[src/rtl/p2s_frame_if.sv]
// rtl/p2s_frame_if.sv - load/stream handshake bundle for the p2s_frame parallel-to-serial block
//
// Purpose: groups the frame-load side (d1..d8, load, load_rdy) and the serial
// output side (q, q_valid, q_ready, optional q_last) of p2s_frame.
// Optional feature macro: P2S_LAST_EN adds q_last.
//
// Signals (W = 2**N bits per word):
//   d1..d8    W  parallel frame, d1 newest (MSB word), d8 oldest (LSB word)
//   load      1  frame-valid strobe, sampled with load_rdy
//   load_rdy  1  block can accept a frame this cycle
//   q         W  serial output word
//   q_valid   1  q holds a valid word
//   q_ready   1  downstream accepts q
//   q_last    1  last beat of a frame (P2S_LAST_EN only)
// Modports: master = frame producer / word consumer, slave = p2s_frame.

interface p2s_frame_if #(
  parameter int N = 4
);
  localparam int W = 2 ** N;

  logic [W-1:0] d1;
  logic [W-1:0] d2;
  logic [W-1:0] d3;
  logic [W-1:0] d4;
  logic [W-1:0] d5;
  logic [W-1:0] d6;
  logic [W-1:0] d7;
  logic [W-1:0] d8;
  logic         load;
  logic         load_rdy;
  logic [W-1:0] q;
  logic         q_valid;
  logic         q_ready;
`ifdef P2S_LAST_EN
  logic         q_last;
`endif

`ifdef P2S_LAST_EN
  modport master (
    output d1, d2, d3, d4, d5, d6, d7, d8, load, q_ready,
    input  load_rdy, q, q_valid, q_last
  );
  modport slave (
    input  d1, d2, d3, d4, d5, d6, d7, d8, load, q_ready,
    output load_rdy, q, q_valid, q_last
  );
`else
  modport master (
    output d1, d2, d3, d4, d5, d6, d7, d8, load, q_ready,
    input  load_rdy, q, q_valid
  );
  modport slave (
    input  d1, d2, d3, d4, d5, d6, d7, d8, load, q_ready,
    output load_rdy, q, q_valid
  );
`endif
endinterface

[src/rtl/p2s_frame.sv]
// rtl/p2s_frame.sv - eight-word frame to serial word stream converter
//
// Purpose: captures an 8-word frame in one cycle and emits it one word per
// accepted beat, oldest word (d8) first, newest (d1) last. A new frame may be
// loaded in the same cycle as the final beat for gap-free streaming.
// Optional feature macro: P2S_LAST_EN drives q_last = q_valid & (cnt == 7).
//
// Ports:
//   clk    1  clock, rising edge
//   rst_n  1  asynchronous active-low reset
//   bus    p2s_frame_if.slave (d1..d8, load, load_rdy, q, q_valid, q_ready[, q_last])

module p2s_frame #(
  parameter int N = 4
) (
  input  logic        clk,
  input  logic        rst_n,
  p2s_frame_if.slave  bus
);
  localparam int W = 2 ** N;

  typedef enum logic {
    IDLE = 1'b0,
    SEND = 1'b1
  } state_t;

  state_t       r_state;
  state_t       w_next_state;
  logic [2:0]   r_cnt;
  logic [W-1:0] r_frame [8];   // index 0 holds d8 (first out), index 7 holds d1

  logic         w_accept;
  logic         w_beat;
  logic         w_cnt_last;

  // State register
  always_ff @(posedge clk or negedge rst_n) begin
    if (!rst_n) begin
      r_state <= IDLE;
    end else begin
      r_state <= w_next_state;
    end
  end

  // Next state and handshake outputs
  always_comb begin
    w_next_state = r_state;
    w_cnt_last   = (r_cnt == 3'd7);
    bus.q_valid  = 1'b0;
    bus.load_rdy = 1'b0;
    bus.q        = r_frame[r_cnt];
    w_beat       = 1'b0;
    w_accept     = 1'b0;

    case (r_state)
      IDLE: begin
        bus.load_rdy = 1'b1;
        w_accept     = bus.load;
        if (w_accept) begin
          w_next_state = SEND;
        end
      end
      SEND: begin
        bus.q_valid  = 1'b1;
        w_beat       = bus.q_ready;
        // The slot frees up only as the final word leaves, so a reload can
        // overlap that beat without losing or repeating a word.
        bus.load_rdy = w_cnt_last & bus.q_ready;
        w_accept     = bus.load & bus.load_rdy;
        if (w_beat && w_cnt_last && !w_accept) begin
          w_next_state = IDLE;
        end
      end
      default: begin
        w_next_state = IDLE;
      end
    endcase
  end

`ifdef P2S_LAST_EN
  assign bus.q_last = bus.q_valid & w_cnt_last;
`endif

  // Beat counter and frame register. Clearing the frame on reset makes q
  // read 0 immediately while rst_n is low.
  always_ff @(posedge clk or negedge rst_n) begin
    if (!rst_n) begin
      r_cnt <= 3'd0;
      for (int i = 0; i < 8; i++) begin
        r_frame[i] <= '0;
      end
    end else if (w_accept) begin
      r_cnt      <= 3'd0;
      r_frame[0] <= bus.d8;
      r_frame[1] <= bus.d7;
      r_frame[2] <= bus.d6;
      r_frame[3] <= bus.d5;
      r_frame[4] <= bus.d4;
      r_frame[5] <= bus.d3;
      r_frame[6] <= bus.d2;
      r_frame[7] <= bus.d1;
    end else if (w_beat) begin
      // Wraps 7 -> 0 on the final beat, leaving cnt = 0 in IDLE.
      r_cnt <= r_cnt + 3'd1;
    end
  end
endmodule

[src/flat_wrapper.sv]
// flat-port wrapper written by rule: the top's interface ports become plain ports
module p2s_frame_flat 
#(
  parameter int N = 4
)
  (clk, rst_n, bus_d1, bus_d2, bus_d3, bus_d4, bus_d5, bus_d6, bus_d7, bus_d8, bus_load, bus_q_ready, bus_load_rdy, bus_q, bus_q_valid);
  p2s_frame_if #(.N(N)) bus_i ();
  input  logic clk;
  input  logic rst_n;
  input wire logic [$bits(bus_i.d1)-1:0] bus_d1;
  input wire logic [$bits(bus_i.d2)-1:0] bus_d2;
  input wire logic [$bits(bus_i.d3)-1:0] bus_d3;
  input wire logic [$bits(bus_i.d4)-1:0] bus_d4;
  input wire logic [$bits(bus_i.d5)-1:0] bus_d5;
  input wire logic [$bits(bus_i.d6)-1:0] bus_d6;
  input wire logic [$bits(bus_i.d7)-1:0] bus_d7;
  input wire logic [$bits(bus_i.d8)-1:0] bus_d8;
  input wire logic [$bits(bus_i.load)-1:0] bus_load;
  input wire logic [$bits(bus_i.q_ready)-1:0] bus_q_ready;
  output wire logic [$bits(bus_i.load_rdy)-1:0] bus_load_rdy;
  output wire logic [$bits(bus_i.q)-1:0] bus_q;
  output wire logic [$bits(bus_i.q_valid)-1:0] bus_q_valid;
  assign bus_i.d1 = bus_d1;
  assign bus_i.d2 = bus_d2;
  assign bus_i.d3 = bus_d3;
  assign bus_i.d4 = bus_d4;
  assign bus_i.d5 = bus_d5;
  assign bus_i.d6 = bus_d6;
  assign bus_i.d7 = bus_d7;
  assign bus_i.d8 = bus_d8;
  assign bus_i.load = bus_load;
  assign bus_i.q_ready = bus_q_ready;
  assign bus_load_rdy = bus_i.load_rdy;
  assign bus_q = bus_i.q;
  assign bus_q_valid = bus_i.q_valid;
  p2s_frame #(.N(N)) u_core (.clk(clk), .rst_n(rst_n), .bus(bus_i));
endmodule
[config.mk]
export PLATFORM = asap7
export DESIGN_NAME = p2s_frame_flat
export DESIGN_NICKNAME = d
export VERILOG_FILES = /design/src/rtl/p2s_frame_if.sv /design/src/rtl/p2s_frame.sv /design/src/flat_wrapper.sv
export SDC_FILE = /design/constraint.sdc
export NUM_CORES = 1
export LEC_CHECK = 0
export ABC_CLOCK_PERIOD_IN_PS = 280
export BUFFER_PORTS_ARGS = -buffer_cell BUFx2_ASAP7_75t_R
export CORE_UTILIZATION = 45
export CORNER = TC
export CTS_CLUSTER_DIAMETER = 40
export CTS_CLUSTER_SIZE = 28
export DETAILED_ROUTE_END_ITERATION = 16
export PLACE_DENSITY = 0.68
export SKIP_CTS_REPAIR_TIMING = 1
export SYNTH_ARGS = -nofsm -noshare
export SYNTH_HDL_FRONTEND = slang
export SYNTH_SLANG_ARGS = --single-unit
[constraint.sdc]
# times in ps, capacitances in fF
create_clock -name clk -period 280 [get_ports clk]
set_input_delay 28 -clock clk [delete_from_list [all_inputs] [get_ports clk]]
set_output_delay 28 -clock clk [all_outputs]
set_load 0.5 [all_outputs]
==> results of run 1 <==
## how the worst min path moves through the flow
stage / from / to / slack [ps] / cells after the start
CTS: bus_d8[10] / u_core.r_frame[122]$_DFFE_PN0P_ / -40 / 2
detailed placement: bus_d8[10] / u_core.r_frame[122]$_DFFE_PN0P_ / 53 / 2
global route: bus_d2[13] / u_core.r_frame[29]$_DFFE_PN0P_ / -35 / 2
finish: bus_d1[11] / u_core.r_frame[11]$_DFFE_PN0P_ / -31 / 2
global placement: bus_d8[4] / u_core.r_frame[116]$_DFFE_PN0P_ / 53 / 2
floorplan: rst_n / u_core.r_cnt[0]$_DFFE_PN0P_ / 7 / 0
## where the power goes
group / internal, µW / switching (µW) / leakage, µW
Sequential: 987 / 196 / 0.0238
Combinational: 1010 / 805 / 0.0746
Clock: 304 / 254 / 0.00709
## through the flow
| stage | power (µW) | std cells | worst slack [ps] | TNS [ps] | hold slack (ps) |
|---|---|---|---|---|---|
| 4_1_cts | 3349 | 1078 | -83.30 | -1357 | -40.06 |
| 3_5_place_dp | 2797 | 1046 | 8.414 | 0 | 52.71 |
| 6_report | 3558 | 1322 | -78.07 | -1217 | -30.97 |
| 2_1_floorplan | 2483 | 819 | 25.93 | 0 | 6.837 |
| 5_1_grt | 3660 | 1322 | -86.19 | -1394 | -35.19 |
| 3_3_place_gp | 2785 | 1046 | 8.226 | 0 | 52.61 |
## critical path: stages (launching register included)
cell and delay, ps:
DFFASRHQNx1 82, BUFx3 37, AND2x4 26, OA211x2 37, OR4x1 42, BUFx3 20
## final cells by class
type                       instances  area, µm²  share of cell area (%)
multi-input combinational        423      42.63                   29.47
sequential                       132      50.04                   34.59
timing repair buffer             422      34.67                   23.97
inverter                          71      3.135                   2.167
tie                              132      5.774                   3.991
clock buffer                      20      3.820                   2.641
tap                              110      3.208                   2.217
clock inverter                    12      1.385                  0.9575
## cells by family (layout without fill, tap and decap cells)
logic type                count (synthesis)  after routing
AOI/OAI and AO/OA                       325            325
buffers and inverters                   133            525
DFF                                     132            132
and+or+nand+nor                          96             97
other                                     1            132
xor gates and xnor gates                  1              1
## metal layers
metal / vias up / track usage [%] / share of wire [%]
M1: 3259 / - / -
M2: 4854 / 27.55 / 34
M3: 754 / 20.91 / 49
M4: 114 / 2.822 / 13
M5: 0 / 3.107 / 3.1
M6: 0 / 0 / 0
M7: - / 0 / 0
## cells in the mapped netlist (all sizes together)
| master | count |
|---|---|
| INV | 71 |
| AO21 | 131 |
| NOR2 | 2 |
| AO32 | 1 |
| OR3 | 2 |
| OA21 | 65 |
| AO31 | 1 |
| TIEHI | 1 |
| AND2 | 8 |
| AOI21 | 63 |
| BUF | 62 |
| DFFASRHQN | 132 |
| OR4 | 16 |
| AND3 | 1 |
| NAND2 | 67 |
| OA211 | 64 |
| XNOR2 | 1 |
## flip-flops by register name, summed over array words and instances, names as in the netlist
register,flops
u_core.r_state,1
u_core.r_frame,128
u_core.r_cnt,3
==> results.yml, run 1 <==
status:
  outcome: "finished with violations"
  violated_checks: "negative hold slack, negative setup slack"
clock_network:
  numCtsBuffers: 17
  cts_tree: "done"
  clkSinkCount: 132
  clk_pin_slew_worst_paths_ps: 15
  ctsRootBufferMaster: "BUFx4"
  clock_latency_ps: 83
  cts.path.max_buffers: 2
  max_h_tree_level: 4
worst_setup_path:
  critical_path_peak_fanout: 7
  endpoint_kind: "output port"
  regToRegSetupSlack_ps: -4
  worstSetupStartpoint: "u_core.r_cnt[2]$_DFFE_PN0P_"
  critical_path_rt_ps: 252
  setup.worst_path.end: "bus_q[10]"
  path_class: "flop to output port"
  cp.arrival_ps: 330
  timing.critical_path.from_type: "flop"
  timing.reg2reg.worst_path_depth: 7
  capturing_point_of_the_worst_reg2reg_path: "u_core.r_frame[106]$_DFFE_PN0P_"
  r2r_start: "u_core.r_cnt[1]$_DFFE_PN0P_"
die:
  row_count: 55
  design.die.area_um2: 290.4
  ioPinCount: 150
  core_um2: 222.9
  initial_core_utilization_pct: 45.68
  die_w_um: 17.04
  die_height_um: 17.04
synth:
  netlist_area_um2: 101.8
  synth.avg_cell_area_um2: 0.1480
  yosysTopAreaCellShare_pct: 49.14
  synth_adder_area_share_pct: 0
  yosys-top-cells-area: "DFFASRHQNx1 49%, AO21x1 11%, OA211x2 7.3%"
  syn_inst: 688
  post_synth_xor_area_fraction_pct: 0.1575
  area_share_of_and_or_nand_nor_cells_after_synthesis_pct: 8.648
  synth-seq-area-share_pct: 49.14
  number_of_warnings_reported_in_the_yosys_synthesis_log: 1
  synth_comb_area_leader: "compound AO/OA/AOI/OAI gates"
  synth-compound-area-share_pct: 32.66
  synth.distinct_cells: 25
  synthesized_flop_and_latch_total: 132
  synthDominantAreaCellType: "DFFASRHQNx1"
job:
  cap_viol_max_count: 0
routing:
  post_drt_via_cell_ratio: 6.793
  route.detailed.wl_per_inst_um: 2.166
  route.vias.total: 8981
  remaining_drc_errors: 0
  drtAntennaViolNets: 0
  wl_m4_um: 374
  route.layer.m2.wl_um: 986
  routed_wl_um: 2864
  wl_m3_um: 1414
  drt-pass1-iter-count: 5
  first_iter_violations: 261
sta:
  worst-slew-pin-transition_ps: 211.6
  timing.final.setup_violations: 18
  fmax_mhz: 2793
  setup_repair_after_global_routing_missed_its_margin: "true"
  setup_ws_ps: -78.07
  worst_slew_margin_rel_pct: 33.86
  final_max_slew_viol_count: 0
  fin_worst_hold_slack_ps: -30.97
  min_period_over_period_pct: 127.9
  period_needed_ps: 358.1
  timing.final.hold_violations: 153
  timing.clock.skew_ps: 4.191
finish:
  nets_finish: 1331
  synthToLayoutAreaGrowth_pct: 42.07
  most-common-layout-cells: "361 x BUFx2, 132 x DFFASRHQNx1, 132 x TIEHIx1, 131 x AO21x1, 70 x INVx1"
  final_layout_size_suffix_gt1_share_pct: 49.34
  fillCellCount: 1170
  final_area_um2: 144.7
  antennaDiodeCount: 0
  final_core_utilization_pct: 64.89
  mostFrequentLayoutCell: "BUFx2"
place:
  placed_inst_area_um2: 119.3
  finalWeightedCongestion: 0.5722
  hpwl_um: 1937
  placement.io_buffers: 149
pwr:
  powerDensity_mw_per_mm2: 24590
  worst_ir_drop_vdd_uv: 10010
  power_leakage_uw: 0.1055
hold_path:
  hp-class: "input pin to flop"
global_route:
  overflow: 0
  grt_first_pass_wirelength_um: 3893
  groute.usage.overall_pct: 11.01
  maximum_number_of_pins_on_one_net_before_global_route_repair: 61
  number_of_global_route_vias_before_repair: 6867
Note: power is estimated with default switching activity, not from simulation.
==> run 2: changes to the inputs <==
Settings changed: RECOVER_POWER set to 100.
==> results.yml, run 2 (synthesis gave the netlist of run 1 again) <==
sta:
  fmax_mhz: 2796
  timing.final.setup_violations: 18
  final_max_slew_viol_count: 0
  timing.clock.skew_ps: 4.681
  setup_repair_after_global_routing_missed_its_margin: "true"
  min_period_over_period_pct: 127.7
  period_needed_ps: 357.6
  worst_slew_margin_rel_pct: 33.32
  fin_worst_hold_slack_ps: -31.27
  worst-slew-pin-transition_ps: 213.4
  timing.final.hold_violations: 84
  setup_total_negative_slack_ps: -1217
  setup_ws_ps: -77.59
job:
  cap_viol_max_count: 0
die:
  initial_core_utilization_pct: 45.68
  ioPinCount: 150
  die_w_um: 17.04
  design.die.area_um2: 290.4
  die_height_um: 17.04
  core_um2: 222.9
  row_count: 55
worst_setup_path:
  capturing_point_of_the_worst_reg2reg_path: "u_core.r_frame[106]$_DFFE_PN0P_"
  timing.reg2reg.worst_path_depth: 7
  cpMaxStageDelayCell: "DFFASRHQNx1"
  path_class: "flop to output port"
  critical_path_peak_fanout: 7
  max_stage_delay_ps: 83
  critical-path-top-cell-by-count: "BUFx3"
  timing.critical_path.cells: "BUFx3 > AND2x4 > OA211x2 > OR4x1 > BUFx3"
  r2r_start: "u_core.r_cnt[1]$_DFFE_PN0P_"
  cp_num_buf_inv: 2
  critical_path_rt_ps: 252
  endpoint_kind: "output port"
  worst_path_dominant_cell_family: "flip-flops"
  cp.arrival_ps: 330
  timing.critical_path.from_type: "flop"
  regToRegSetupSlack_ps: -2
finish:
  registers.top_by_ff_count: "u_core.r_frame"
  finalNonFillerCells: 1322
  mostFrequentLayoutCell: "BUFx2"
  antennaDiodeCount: 0
  largest_register_ffs: 128
  final_layout_size_suffix_gt1_share_pct: 49.34
  final_area_um2: 144.5
  synthToLayoutAreaGrowth_pct: 41.90
  fillCellCount: 1170
  nets_finish: 1331
  most-common-layout-cells: "365 x BUFx2, 132 x DFFASRHQNx1, 132 x TIEHIx1, 131 x AO21x1, 70 x INVx1"
  largest_registers: "u_core.r_frame (128), u_core.r_cnt (3), u_core.r_state (1)"
hold_path:
  worstHoldStart: "bus_d7[0]"
  hold-path-cell-count: 2
  timing.hold.worst_endpoint: "u_core.r_frame[96]$_DFFE_PN0P_"
  hp-class: "input pin to flop"
global_route:
  groute.usage.overall_pct: 11.01
  grt_first_pass_wirelength_um: 3893
  overflow: 0
  maximum_number_of_pins_on_one_net_before_global_route_repair: 61
  number_of_global_route_vias_before_repair: 6867
clock_network:
  numCtsBuffers: 17
  cts.path.max_buffers: 2
  cts_tree: "done"
  clkSinkCount: 132
  ctsRootBufferMaster: "BUFx4"
  clk_pin_slew_worst_paths_ps: 15
  clock_latency_ps: 83
  max_h_tree_level: 4
routing:
  route.layer.m2.wl_um: 988
  wl_m3_um: 1415
  routed_wl_um: 2858
  route.detailed.wl_per_inst_um: 2.162
  wl_m4_um: 368
  route.vias.total: 8945
  drtAntennaViolNets: 0
  post_drt_via_cell_ratio: 6.766
  drt-pass1-iter-count: 4
  remaining_drc_errors: 0
  first_iter_violations: 249
pwr:
  totalPowerFinal_uw: 3555
  powerDensity_mw_per_mm2: 24610
  power_leakage_uw: 0.1051
  worst_ir_drop_vdd_uv: 9991
place:
  dp.cells: 1046
  finalWeightedCongestion: 0.5722
  placement.io_buffers: 149
  placed_inst_area_um2: 119.3
  hpwl_um: 1937
status:
  outcome: "finished with violations"
  violated_checks: "negative hold slack, negative setup slack"
run 2: cell count changes in the layout (fill, tap and decap cells not counted):
| cell | before | now |
|---|---|---|
| BUFx3 | 28 | 26 |
| BUFx6f | 19 | 17 |
| BUFx2 | 361 | 365 |
run 2: worst max-delay path by stage:
stage                                            from                             end  slack [ps]  cells past startpoint
after floorplan           u_core.r_cnt[1]$_DFFE_PN0P_                        bus_q[7]          26                      5
after detailed placement  u_core.r_cnt[0]$_DFFE_PN0P_  u_core.r_frame[10]$_DFFE_PN0P_           8                      6
final                     u_core.r_cnt[2]$_DFFE_PN0P_                       bus_q[10]         -78                      5
after global placement    u_core.r_cnt[2]$_DFFE_PN0P_                       bus_q[11]           8                      5
after CTS                 u_core.r_cnt[2]$_DFFE_PN0P_                       bus_q[11]         -83                      5
after global routing      u_core.r_cnt[0]$_DFFE_PN0P_                        bus_q[1]         -86                      6
run 2: final cells by class:
cell class / instances / area (µm²) / area share, %
Clock inverter: 12 / 1.385 / 0.9586
Tap cell: 110 / 3.208 / 2.220
Sequential cell: 132 / 50.04 / 34.63
Clock buffer: 20 / 3.820 / 2.644
Timing Repair Buffer: 422 / 34.50 / 23.87
Inverter: 71 / 3.135 / 2.170
Multi-Input combinational cell: 423 / 42.63 / 29.51
Tie cell: 132 / 5.774 / 3.996
run 2: power breakdown:
group / internal [µW] / leakage, µW / switching, µW
sequential: 987 / 0.0238 / 196
combinational: 1010 / 0.0743 / 804
clock: 304 / 0.00709 / 253
total: 2300 / 0.105 / 1250
run 2: metrics by stage:
| step | util, % | setup WS, ps |
|---|---|---|
| after floorplan | - | 25.93 |
| after global placement | 53.52 | 8.226 |
| after global routing | 64.81 | -86.19 |
| after detailed placement | 53.52 | 8.414 |
| final | 64.81 | -77.59 |
| after CTS | 55.85 | -83.30 |
run 2: metal layers:
metal | global-route usage (%) | part of all wire (%)
M4 | 2.822 | 13
M3 | 20.91 | 50
M2 | 27.55 | 35
M5 | 3.107 | 3.0
M7 | 0 | 0
M6 | 0 | 0
==> run 3: changes to the inputs <==
Settings changed: CELL_PAD_IN_SITES_DETAIL_PLACEMENT set to 0, CELL_PAD_IN_SITES_GLOBAL_PLACEMENT set to 2, CORE_UTILIZATION 45 to 38, CTS_BUF_LIST set to BUFx16f_ASAP7_75t_R, PLACE_DENSITY 0.68 to not set, PLACE_DENSITY_LB_ADDON set to 0.1.
==> results.yml, run 3 (synthesis gave the netlist of run 1 again) <==
pwr:
  share_seq_of_total_power_pct: 31.7
  switching_share_pct: 34.77
  worst_ir_drop_vdd_uv: 9088
  p_comb_share_pct: 49.0
  p_sw_uw: 1317
  clock_group_share_of_total_power_pct: 19.3
  power_leakage_uw: 0.1087
  totalPowerFinal_uw: 3788
  intPower_uw: 2471
  powerDensity_mw_per_mm2: 26670
finish:
  synthToLayoutAreaGrowth_pct: 39.50
  largest_register_ffs: 128
  registers.top_by_ff_count: "u_core.r_frame"
  final_layout_size_suffix_gt1_share_pct: 45.19
  largest_registers: "u_core.r_frame (128), u_core.r_cnt (3), u_core.r_state (1)"
  final_core_utilization_pct: 53.77
  most-common-layout-cells: "271 x BUFx2, 132 x DFFASRHQNx1, 132 x TIEHIx1, 131 x AO21x1, 71 x INVx1"
  mostFrequentLayoutCell: "BUFx2"
  antennaDiodeCount: 0
  nets_finish: 1241
die:
  core_um2: 264.2
  die_w_um: 18.37
  row_count: 60
  initial_core_utilization_pct: 38.54
  ioPinCount: 150
  design.die.area_um2: 337.4
  die_height_um: 18.37
global_route:
  maximum_number_of_pins_on_one_net_before_global_route_repair: 70
  grt_first_pass_wirelength_um: 4288
  number_of_global_route_vias_before_repair: 7257
  groute.usage.overall_pct: 10.33
  overflow: 0
sta:
  setup_ws_ps: -57.95
  setup_repair_after_global_routing_missed_its_margin: "true"
  setup_total_negative_slack_ps: -3108
  timing.clock.skew_ps: 8.162
  worst-slew-pin-transition_ps: 267.5
  final_max_slew_viol_count: 0
  worst_slew_margin_rel_pct: 16.41
  period_needed_ps: 337.9
  timing.final.hold_violations: 0
  timing.final.setup_violations: 138
  min_period_over_period_pct: 120.7
  fmax_mhz: 2959
routing:
  wl_m3_um: 1492
  wl_m4_um: 322
  drt-pass1-iter-count: 4
  route.layer.m2.wl_um: 1246
  route.vias.total: 8538
  routed_wl_um: 3156
  drtAntennaViolNets: 0
  first_iter_violations: 198
  post_drt_via_cell_ratio: 6.874
  route.detailed.wl_per_inst_um: 2.541
  remaining_drc_errors: 0
worst_setup_path:
  endpoint_kind: "output port"
  timing.reg2reg.worst_path_depth: 10
  max_stage_delay_ps: 83
  cpMaxStageDelayCell: "DFFASRHQNx1"
  critical_path_peak_fanout: 14
  critical_path_rt_ps: 252
  timing.critical_path.from_type: "flop"
  path_class: "flop to output port"
  cp.arrival_ps: 310
  timing.critical_path.cells: "INVx1 > AND2x4 > OA211x2 > OR4x1 > BUFx2"
clock_network:
  clk_pin_slew_worst_paths_ps: 12
  cts.path.max_buffers: 2
  max_h_tree_level: 4
  ctsRootBufferMaster: "BUFx16f"
  clkSinkCount: 132
  clock_latency_ps: 62
  cts_tree: "done"
  numCtsBuffers: 17
place:
  placement.io_buffers: 149
  hpwl_um: 2155
  finalWeightedCongestion: 0.6003
  post-place-ws_ps: 1.262
hold_path:
  hold-path-cell-count: 3
  hp-class: "input pin to flop"
status:
  outcome: "finished with violations"
  violated_checks: "negative setup slack"
job:
  cap_viol_max_count: 0
## run 3: area by class of cell
type / instances / area (µm²)
Sequential cell: 132 / 50.04
Timing Repair Buffer: 330 / 29.68
Fill cell: 1434 / 122.1
Clock inverter: 15 / 1.531
Multi-Input combinational cell: 425 / 42.92
Tie cell: 132 / 5.774
Tap cell: 120 / 3.499
Clock buffer: 17 / 5.453
Inverter: 71 / 3.149
## run 3: routing by layer
| metal | track usage [%] | share of wire, % |
|---|---|---|
| M2 | 25.21 | 39 |
| M3 | 19.56 | 47 |
| M4 | 3.709 | 10 |
| M5 | 2.483 | 3.0 |
| M6 | 0 | 0 |
| M7 | 0 | 0 |
## run 3: stage by stage
stage,area [µm²],instances,hold WS (ps)
2_1_floorplan,107.6,819,6.837
3_3_place_gp,119.5,1051,48.90
3_5_place_dp,119.5,1051,49.26
4_1_cts,126.5,1083,-18.00
5_1_grt,142.1,1242,0.9381
6_report,142.1,1242,3.297
## run 3: final timing paths
| kind | endpoint | from | slack, ps |
|---|---|---|---|
| setup / recovery | bus_q[5] | u_core.r_cnt[2]$_DFFE_PN0P_ | -58 |
| hold / removal | u_core.r_frame[28]$_DFFE_PN0P_ | bus_d2[12] | 3 |
| setup reg to reg | u_core.r_frame[70]$_DFFE_PN0P_ | u_core.r_cnt[0]$_DFFE_PN0P_ | -34 |
| hold reg to reg | u_core.r_frame[82]$_DFFE_PN0P_ | u_core.r_frame[82]$_DFFE_PN0P_ | 75 |
| max in group asynchronous | u_core.r_frame[51]$_DFFE_PN0P_ | rst_n | 62 |
| min in group asynchronous | u_core.r_frame[15]$_DFFE_PN0P_ | rst_n | 24 |
## run 3: worst max-delay path: cells and delay by family, from the launching register on
kind                   cells  cell delay (ps)
and+or+nand+nor            2               73
DFF                        1               83
AOI/OAI and AO/OA          1               42
buffers and inverters      2               45
## run 3: power groups by stage
stage               clock network, µW  logic [µW]  registers, µW
global route                      753        1940           1220
detailed placement                  0        1620           1210
CTS                               735        1630           1200
global placement                    0        1620           1210
finish                            732        1850           1200
floorplan                           0        1330           1160
